`src/rtl/cpu_pkg.sv`:
```
// ============================================================================
// cpu_pkg : shared widths, reset defaults and IF/ID record for the MIPS core
// Revision: 1.0
// ============================================================================
`default_nettype none

package cpu_pkg;

    localparam int WORD_W     = 32;
    localparam int INSTR_W    = 32;
    localparam int IMM_W      = 16;

    localparam logic [WORD_W-1:0]  RESET_PC_DEFAULT  = 32'h0000_3000;
    localparam int                 IM_ADDR_W_DEFAULT = 10;

    localparam logic [INSTR_W-1:0] NOP_WORD    = 32'h0000_0000;
    localparam logic [WORD_W-1:0]  PC_STEP     = 32'd4;
    localparam logic [WORD_W-1:0]  LINK_OFFSET = 32'd8;

    typedef struct packed {
        logic [INSTR_W-1:0] instr;
        logic [WORD_W-1:0]  pc;
        logic               valid;
        logic               adel;
    } ifid_t;

    function automatic ifid_t make_bubble(input logic [WORD_W-1:0] pc);
        ifid_t e;
        e.instr = NOP_WORD;
        e.pc    = pc;
        e.valid = 1'b0;
        e.adel  = 1'b0;
        return e;
    endfunction

endpackage : cpu_pkg

`default_nettype wire

```
`src/rtl/npc_sel.sv`:
```
// ============================================================================
// npc_sel : next-PC mux plus instruction-memory offset and fetch-error check
// Revision: 1.0
// ============================================================================
`default_nettype none

module npc_sel
    import cpu_pkg::*;
#(
    parameter logic [WORD_W-1:0] RESET_PC  = RESET_PC_DEFAULT,
    parameter int                IM_ADDR_W = IM_ADDR_W_DEFAULT
) (
    input  logic [WORD_W-1:0]    pc_f,
    input  logic                 redirect_valid,
    input  logic [WORD_W-1:0]    redirect_pc,
    output logic [WORD_W-1:0]    npc,
    output logic [IM_ADDR_W-1:0] imem_addr,
    output logic                 fetch_err
);

    logic [WORD_W-1:0] w_off;
    logic              w_misaligned;
    logic              w_out_of_range;

    always_comb begin
        w_off          = pc_f - RESET_PC;
        w_misaligned   = (pc_f[1:0] != 2'b00);
        // Any offset bit at or above byte 4*2^IM_ADDR_W lies past the ROM.
        w_out_of_range = ((w_off >> (IM_ADDR_W + 2)) != '0);
        fetch_err      = w_misaligned | w_out_of_range;
        imem_addr      = w_off[IM_ADDR_W+1:2];
        npc            = redirect_valid ? redirect_pc : (pc_f + PC_STEP);
    end

endmodule : npc_sel

`default_nettype wire

```
`src/rtl/if_id_fetch_stage.sv`:
```
// ============================================================================
// if_id_fetch_stage : fetch PC register and IF/ID pipeline register
// Revision: 1.0
// ============================================================================
`default_nettype none

module if_id_fetch_stage
    import cpu_pkg::*;
#(
    parameter logic [WORD_W-1:0] RESET_PC  = RESET_PC_DEFAULT,
    parameter int                IM_ADDR_W = IM_ADDR_W_DEFAULT
) (
    input  logic                 clk,
    input  logic                 reset,
    input  logic                 stall,
    input  logic                 flush,
    input  logic                 redirect_valid,
    input  logic [WORD_W-1:0]    redirect_pc,
    output logic [IM_ADDR_W-1:0] imem_addr,
    input  logic [INSTR_W-1:0]   imem_rdata,
    output logic [WORD_W-1:0]    pc_f,
    output logic [INSTR_W-1:0]   instr_d,
    output logic [IMM_W-1:0]     imm16_d,
    output logic [WORD_W-1:0]    pc_d,
    output logic [WORD_W-1:0]    pc8_d,
    output logic                 valid_d,
    output logic                 adel_d
);

    logic [WORD_W-1:0] r_pc_f;
    ifid_t             r_ifid;
    ifid_t             w_fetched;
    logic [WORD_W-1:0] w_npc;
    logic              w_fetch_err;

    npc_sel #(
        .RESET_PC  (RESET_PC),
        .IM_ADDR_W (IM_ADDR_W)
    ) u_npc_sel (
        .pc_f           (r_pc_f),
        .redirect_valid (redirect_valid),
        .redirect_pc    (redirect_pc),
        .npc            (w_npc),
        .imem_addr      (imem_addr),
        .fetch_err      (w_fetch_err)
    );

    always_comb begin
        w_fetched.instr = w_fetch_err ? NOP_WORD : imem_rdata;
        w_fetched.pc    = r_pc_f;
        w_fetched.valid = 1'b1;
        w_fetched.adel  = w_fetch_err;
    end

    // Flush and stall act independently on the two registers: flush always
    // bubbles IF/ID, while stall alone decides whether the PC advances.
    always_ff @(posedge clk or negedge reset) begin
        if (!reset) begin
            r_pc_f <= RESET_PC;
            r_ifid <= make_bubble(RESET_PC);
        end else begin
            if (!stall) begin
                r_pc_f <= w_npc;
            end
            if (flush) begin
                r_ifid <= make_bubble(r_pc_f);
            end else if (!stall) begin
                r_ifid <= w_fetched;
            end
        end
    end

    assign pc_f    = r_pc_f;
    assign instr_d = r_ifid.instr;
    assign imm16_d = r_ifid.instr[IMM_W-1:0];
    assign pc_d    = r_ifid.pc;
    assign pc8_d   = r_ifid.pc + LINK_OFFSET;
    assign valid_d = r_ifid.valid;
    assign adel_d  = r_ifid.adel;

endmodule : if_id_fetch_stage

`default_nettype wire

```
`config.mk`:
```
export PLATFORM = ihp-sg13g2
export DESIGN_NAME = if_id_fetch_stage
export DESIGN_NICKNAME = d
export VERILOG_FILES = /design/src/rtl/cpu_pkg.sv /design/src/rtl/npc_sel.sv /design/src/rtl/if_id_fetch_stage.sv
export SDC_FILE = /design/constraint.sdc
export NUM_CORES = 1
export LEC_CHECK = 0
export ABC_AREA = 1
export BUFFER_PORTS_ARGS = -buffer_cell sg13g2_buf_2
export CAP_MARGIN = 20
export CORE_MARGIN = 22
export CORE_UTILIZATION = 55
export CTS_BUF_LIST = sg13g2_buf_8
export CTS_CLUSTER_DIAMETER = 40
export DETAILED_ROUTE_END_ITERATION = 10
export GPL_TIMING_DRIVEN = 0
export PLACE_DENSITY = 0.9
export RECOVER_POWER = 100
export SYNTH_ARGS = -nofsm -noshare
export SYNTH_HDL_FRONTEND = slang
export SYNTH_SLANG_ARGS = --single-unit
```
`constraint.sdc`:
```
create_clock -name clk -period 4.3 [get_ports clk]
set_input_delay 0.645 -clock clk [delete_from_list [all_inputs] [get_ports clk]]
set_output_delay 0.645 -clock clk [all_outputs]
set_load 0.02 [all_outputs]
```
==> results of run 1 <==
[cell type report]
type	instances	share of cell area (%)
plain buffers	56	3.71
clock buffers	17	3.47
clock inverters	14	0.660
inverters	102	4.83
multi-input cells	353	28.0
flip-flops and latches	98	41.6
repair buffers	263	17.7
[sequential cells by signal (all words and copies together), names as in the netlist]
| register | cells |
|---|---|
| adel_d | 1 |
| instr_d | 32 |
| valid_d | 1 |
| pc_f | 32 |
| pc_d | 32 |
[synth_stat cells]
library cell and count:
nand2_2 5, mux2_2 1, nor2_1 25, buf_4 4, nand4_1 9, nand2b_1 3, nand3_1 68, nand2_1 91
o21ai_1 65, inv_1 101, mux2_1 1, nor3_2 5, buf_1 52, a22oi_1 25, dfrbpq_1 98, nor2b_1 5
nor2_2 8, inv_2 1, xor2_1 1, nor3_1 1, a21oi_1 15, a221oi_1 1, xnor2_1 24
[power groups by stage]
stage | clock, mW | sequential (mW) | combinational (mW)
global placement | 0 | 1.41 | 0.418
floorplan | 0 | 1.45 | 0.183
detailed placement | 0 | 1.42 | 0.439
finish | 0.541 | 1.40 | 0.403
CTS | 0.544 | 1.41 | 0.441
global route | 0.580 | 1.41 | 0.440
[per-layer routing]
metal | wire length, um | GRT usage (%) | part of all wire (%) | vias up
Metal1 | - | - | - | 2600
Metal2 | 12500 | 28.2 | 50 | 2331
Metal3 | 11300 | 17.3 | 46 | 142
Metal4 | 1080 | 0.517 | 4.3 | 0
Metal5 | 0 | 0 | 0 | -
[path summary, 6_finish.rpt]
path | from | endpoint | slack (ns)
worst min-delay path | valid_d | valid_d | 0.29
worst max register to register | pc_f[2] | pc_f[30] | 0.62
worst max-delay path | pc_d[4] | pc8_d[31] | 0.47
worst min register to register | valid_d | valid_d | 0.29
min in group asynchronous | reset | pc_f[8] | 0.83
max in group asynchronous | reset | pc_d[16] | 2.90
[worst min-delay path, stage by stage, from the launching register on]
cell and delay (ns):
dfrbpq_1 0.18, inv_1 0.03, a21oi_1 0.05
[kinds of logic (layout without fill, tap and decap cells)]
group,Yosys count,in the layout,share of synthesized area [%]
AO/OA/AOI/OAI,106,106,11.2
XOR/XNOR,25,25,4.00
buffers and inverters,158,452,10.9
flip-flops,98,98,52.9
multiplexers,2,2,0.420
AND/OR/NAND/NOR,220,220,20.5
[stage by stage]
step,utilization (%),setup slack (ns),cell area (sq um),std cells,power [mW]
3_3_place_gp,69.4,0.806,11100,832,1.83
6_report,72.2,0.472,11500,903,2.35
2_1_floorplan,-,1.16,9070,609,1.63
3_5_place_dp,71.2,0.697,11400,872,1.86
4_1_cts,74.2,0.432,11900,903,2.39
5_1_grt,72.2,0.0168,11500,903,2.43
[cell usage in the layout, fill, tap and decap left out, types with 6 or more instances in the layout]
master / n
a21oi_1: 15
a22oi_1: 25
buf_1: 241
buf_2: 75
buf_8: 17
dfrbpq_1: 98
inv_1: 115
nand2_1: 91
nand3_1: 68
nand4_1: 9
nor2_1: 26
nor2_2: 7
nor3_1: 6
o21ai_1: 65
xnor2_1: 24
==> results.md, run 1 <==
* Initial antenna violation count at 0
* CP endpoint kind: output pin
* RSZ-0062 raised after global routing: false
* Routability cong. at 0.572
* Nets at 960
* Register area at 4800 sq um
* Drc violations at 0
* FF-to-FF path depth at 16
* Vias in the first global route at 5031
* Area of the core at 16000 sq um
* Failing checks: fanout limit
* VDD IR max at 4300 uV
* First-pass GRT wire length at 36400 um
* Hold buffers post-CTS at 0
* Ant diodes at 0
* Avg Inst Size Synth at 14.9 sq um
* Starting Density at 56.7%
* Latest clock arrival within the worst-skew pair at 0.23 ns
* Crit path DAT at 3.18 ns
* Initial DRC count at 299
* Total of max-cap violations at 0
* Row Count at 33
* Drt total wl at 24900 um
* CTS tree: built
* Synth Instances at 609
* CTS Buf Count at 17
* Setup repair bufs after CTS at 0
* CTS resizes at 0
* HP Class: reg -> reg
* Status: complete, but fails checks
* Largest net degree at the start of global routing at 17
* DR vias at 5073
* Cell family with most CP delay: simple AND/OR/NAND/NOR gates
* Crit path kind: reg -> out
* Setup TNS at 0 ns
* Sw power at 0.569 mW
* Gr ovfl total at 0
* DR pass1 iterations at 5
* Worst path max stage delay at 0.23 ns
* Post-synth top area cell: dfrbpq_1
* Remaining antenna violation count after routing at 0
* Worst-margin pin slew at 0.362 ns
* Largest cells by area after synthesis: dfrbpq_1, nand2_1, nand3_1
* P per Cell Area at 203 nW/um^2
* FF+latch count, synth at 98
* Sw frac at 24.2%
* CTS clk-pin slew, worst paths at 0.03 ns
* Tap Cells at 0
* H-tree depth at 4
* DP Wirelength at 20600 um
* Pins over their fanout limit at 1
* Hold Fails Final Rpt at 0
* Slew Viols, Final at 0
* Number of endpoints failing setup at the final stage at 0
* Layout cell share with drive strength beyond 1 at 12.0%
* Synth top area share at 52.9%
* Synth unique cells at 23
* # fillers at 827
* Hold path cells at 2
* Comb power frac at 17.2%
* Port-buffer cells at 223
* Mapped Nets at 678
* Most used cell, CP: nor2_2
* Share of power burned in registers at 59.8%
* Clock power share at 23.0%
* Crit path max-delay cell type: dfrbpq_1
* Clk root buf: buf_8
* Chip Width at 172 um
* Worst path cell trace: nand3_1, nor2_2, nand3_1, nor2_2, nand3_1, nor2_1, nand2_1, nor2_1, nand2_1, nor2_1, nand2_1, nor2_2, nand2_1, nor2_2, nand2_2, nor2_2, nand2_2, nor2_2, nand2_2, nor2_2, nand3_1, nor2_1, xnor2_1, buf_2
* Hold WS at 0.290 ns
* Clk_skew at 0.00469 ns
* Area delta synth->final at 27.3%
* Leak at 334 nW
* Wire per inst at 27.5 um
* Peak Freq at 0.261 GHz
* CP required at 3.65 ns
* Fin crit share at 89.0%
* Clock Tree Buf Depth at 2
* Critical path depth at 24
* Critical Path Start Type: register
* Tot GR Track Use at 11.1%
* Die ar. at 29700 sq um
* Routed vias/inst at 5.62
* Min cycle time layout at 3.83 ns
* Crit Path Max Fanout at 5
* Slew headroom at 85.6%
* Footprint of the multi-input gates at 3240 sq um
* Die Ht at 172 um
* Register area share after synthesis at 52.9%
* Synth warnings at 1
* Clock sinks at 98
* Power Internal at 1.78 mW
* Number of I/O pins at 225
* Post-synthesis cell area at 9070 sq um
* WP buf/inv at 1
No activity file was read; power rests on OpenSTA's default activity.
==> run 2, diff against run 1 <==
BUFFER_PORTS_ARGS = unset   (was -buffer_cell sg13g2_buf_2)
CORE_UTILIZATION = 60   (was 55)
DONT_BUFFER_PORTS = 1   (was unset)
PLACE_DENSITY = 0.79   (was 0.9)
==> run 2 against run 1 <==
The run still ends with fanout limit unresolved. Highest routed layer is now Metal5. Critical path depth down 1. Largest power group unchanged. Fmax down 1.3%. Flip-flop and latch count unchanged.
==> results.md, run 2 (synthesized netlist as in run 1, its figures left out) <==
* Drc violations at 0 (unchanged)
* Clock sinks at 98 (unchanged)
* Port-buffer cells at 0 (-100%)
* Most used cell, CP: nor2_2
* Hold Fails Final Rpt at 0 (unchanged)
* Worst path max stage delay at 0.29 ns (+0.06 ns)
* Hold WS at 0.333 ns (+0.0427 ns)
* Routed vias/inst at 6.35 (+13%)
* Clock Tree Buf Depth at 2 (unchanged)
* Area delta synth->final at 6.98%
* Crit path kind: reg -> out
* Remaining antenna violation count after routing at 0 (unchanged)
* Design Power at 2.23 mW (-4.9%)
* Tap Cells at 0 (unchanged)
* Failing checks: fanout limit
* Layout cell share with drive strength beyond 1 at 4.78% (-7.2 points)
* H-tree depth at 4 (unchanged)
* P per Cell Area at 230 nW/um^2 (+13%)
* Latest clock arrival within the worst-skew pair at 0.23 ns (about the same)
* Min cycle time layout at 3.88 ns (+0.0494 ns)
* Crit Path Max Fanout at 5 (unchanged)
* Initial DRC count at 277 (-7.4%)
* Commonest non-fill, non-tap cell in the layout: inv_1
* Final Util at 65.5% (-6.7 points)
* Largest net degree at the start of global routing at 99 (+82)
* Metal4 Routed Length at 616 um (-43%)
* # fillers at 737 (-11%)
* Drt total wl at 22200 um (-11%)
* DR vias at 4245 (-16%)
* Slew headroom at 86.9% (+1.3 points)
* DP Wirelength at 17900 um (-13%)
* Status: complete, but fails checks
* CTS Buf Count at 17 (unchanged)
* HP Class: reg -> reg
* DR pass1 iterations at 4 (-1)
* Crit path DAT at 3.23 ns (+0.05 ns)
* Die ar. at 27900 sq um (-6.2%)
* WP buf/inv at 0 (-1)
* VDD IR max at 3380 uV (-21%)
* Starting Density at 61.2% (+4.5 points)
* WL Metal2 at 11500 um (-8.0%)
* Footprint of the multi-input gates at 3240 sq um (unchanged)
* Peak Freq at 0.258 GHz (-1.3%)
* First-pass GRT wire length at 32700 um (-10%)
* CP required at 3.65 ns (about the same)
* Setup TNS at 0 ns (unchanged)
* Routability cong. at 0.620 (+8.4%)
* Number of I/O pins at 225 (unchanged)
* Wire per inst at 33.2 um (+21%)
* Area of the core at 14800 sq um (-7.4%)
* Hold buffers post-CTS at 0 (unchanged)
* Die Ht at 167 um (-3.2%)
* Register area at 4800 sq um (unchanged)
* CTS tree: built
* Most frequent cells in the layout: inv_1, dfrbpq_1, nand2_1, buf_1, nand3_1
* CP endpoint kind: output pin
* Cell family with most CP delay: simple AND/OR/NAND/NOR gates
* Chip Width at 167 um (-3.2%)
* Critical Path Start Type: register
* Vias in the first global route at 4236 (-16%)
* Row Count at 32 (-3.0%)
* Fin crit share at 90.2% (+1.1 points)
* Number of endpoints failing setup at the final stage at 0 (unchanged)
* Pins over their fanout limit at 1 (unchanged)
* Worst path cell trace: nand3_1, nor2_2, nand3_1, nor2_2, nand3_1, nor2_1, nand2_1, nor2_1, nand2_1, nor2_1, nand2_1, nor2_2, nand2_1, nor2_2, nand2_2, nor2_2, nand2_2, nor2_2, nand2_2, nor2_2, nand3_1, nor2_1, xnor2_1
* Crit path max-delay cell type: dfrbpq_1
* Clk root buf: buf_8
* Gr ovfl total at 0 (unchanged)
* Slew Viols, Final at 0 (unchanged)
* Leak at 370 nW (+11%)
* Initial antenna violation count at 0 (unchanged)
* Total of max-cap violations at 0 (unchanged)
* Metal3 WL at 10100 um (-11%)
* CTS clk-pin slew, worst paths at 0.03 ns (about the same)
* Clk_skew at 0.0100 ns (+0.00536 ns)
* Tot GR Track Use at 10.5% (-0.66 points)
* Ant diodes at 0 (unchanged)
* Nets at 726 (-24%)
* Worst-margin pin slew at 0.328 ns (-0.0337 ns)
* RSZ-0062 raised after global routing: false
[run 2: cell type report]
class                           count  share of cell area (%)
Buffer                             56                    4.34
Clock buffer                       17                    4.13
Clock inverter                     14                   0.785
Inverter                          102                    5.74
Multi-Input combinational cell    353                    33.3
Sequential cell                    98                    49.5
Timing Repair Buffer               29                    2.17
[run 2: routing by layer]
metal	track usage, %	up-vias	share of wire (%)
Metal1	-	2132	-
Metal2	26.2	2009	52
Metal3	16.5	102	45
Metal4	0.437	2	2.8
Metal5	0	-	0.063
[run 2: worst reg2reg max path: stages, from the launching register on]
cell	delay, ns
dfrbpq_1	0.30
nand3_1	0.17
nor3_1	0.28
nand4_1	0.27
nor3_1	0.33
nand4_1	0.30
nor3_1	0.29
nand4_1	0.28
nor3_1	0.31
nand4_1	0.27
nor3_1	0.30
inv_2	0.08
nor2_1	0.10
nand2_2	0.07
nand2_1	0.04
nand3_1	0.07
nand2_1	0.05
[run 2: final timing paths]
kind | from | to | slack, ns | cells after the start
max | pc_d[4] | pc8_d[31] | 0.42 | 23
min | pc_f[12] | pc_d[12] | 0.33 | 2
max reg2reg | pc_f[2] | pc_f[30] | 0.65 | 16
min reg2reg | pc_f[12] | pc_d[12] | 0.33 | 2
max in group asynchronous | reset | instr_d[8] | 3.65 | 0
min in group asynchronous | reset | pc_d[10] | 0.52 | 0
[run 2: power by group]
part | internal, mW | switching, mW
clock | 0.298 | 0.237
combinational | 0.0727 | 0.155
sequential | 1.34 | 0.129
total | 1.71 | 0.521
[run 2: repair_timing]
item	in CTS	in global routing
setup endpoints to repair	0	2
setup buffers	0	5
resized for setup	0	0
[run 2: metrics by stage]
stage	setup slack [ns]	cell area (sq um)	std cells
after floorplan	1.16	9070	609
after global placement	0.665	9070	609
after detailed placement	0.528	9240	633
after CTS	0.268	9720	664
after global routing	0.0230	9700	669
final	0.423	9700	669
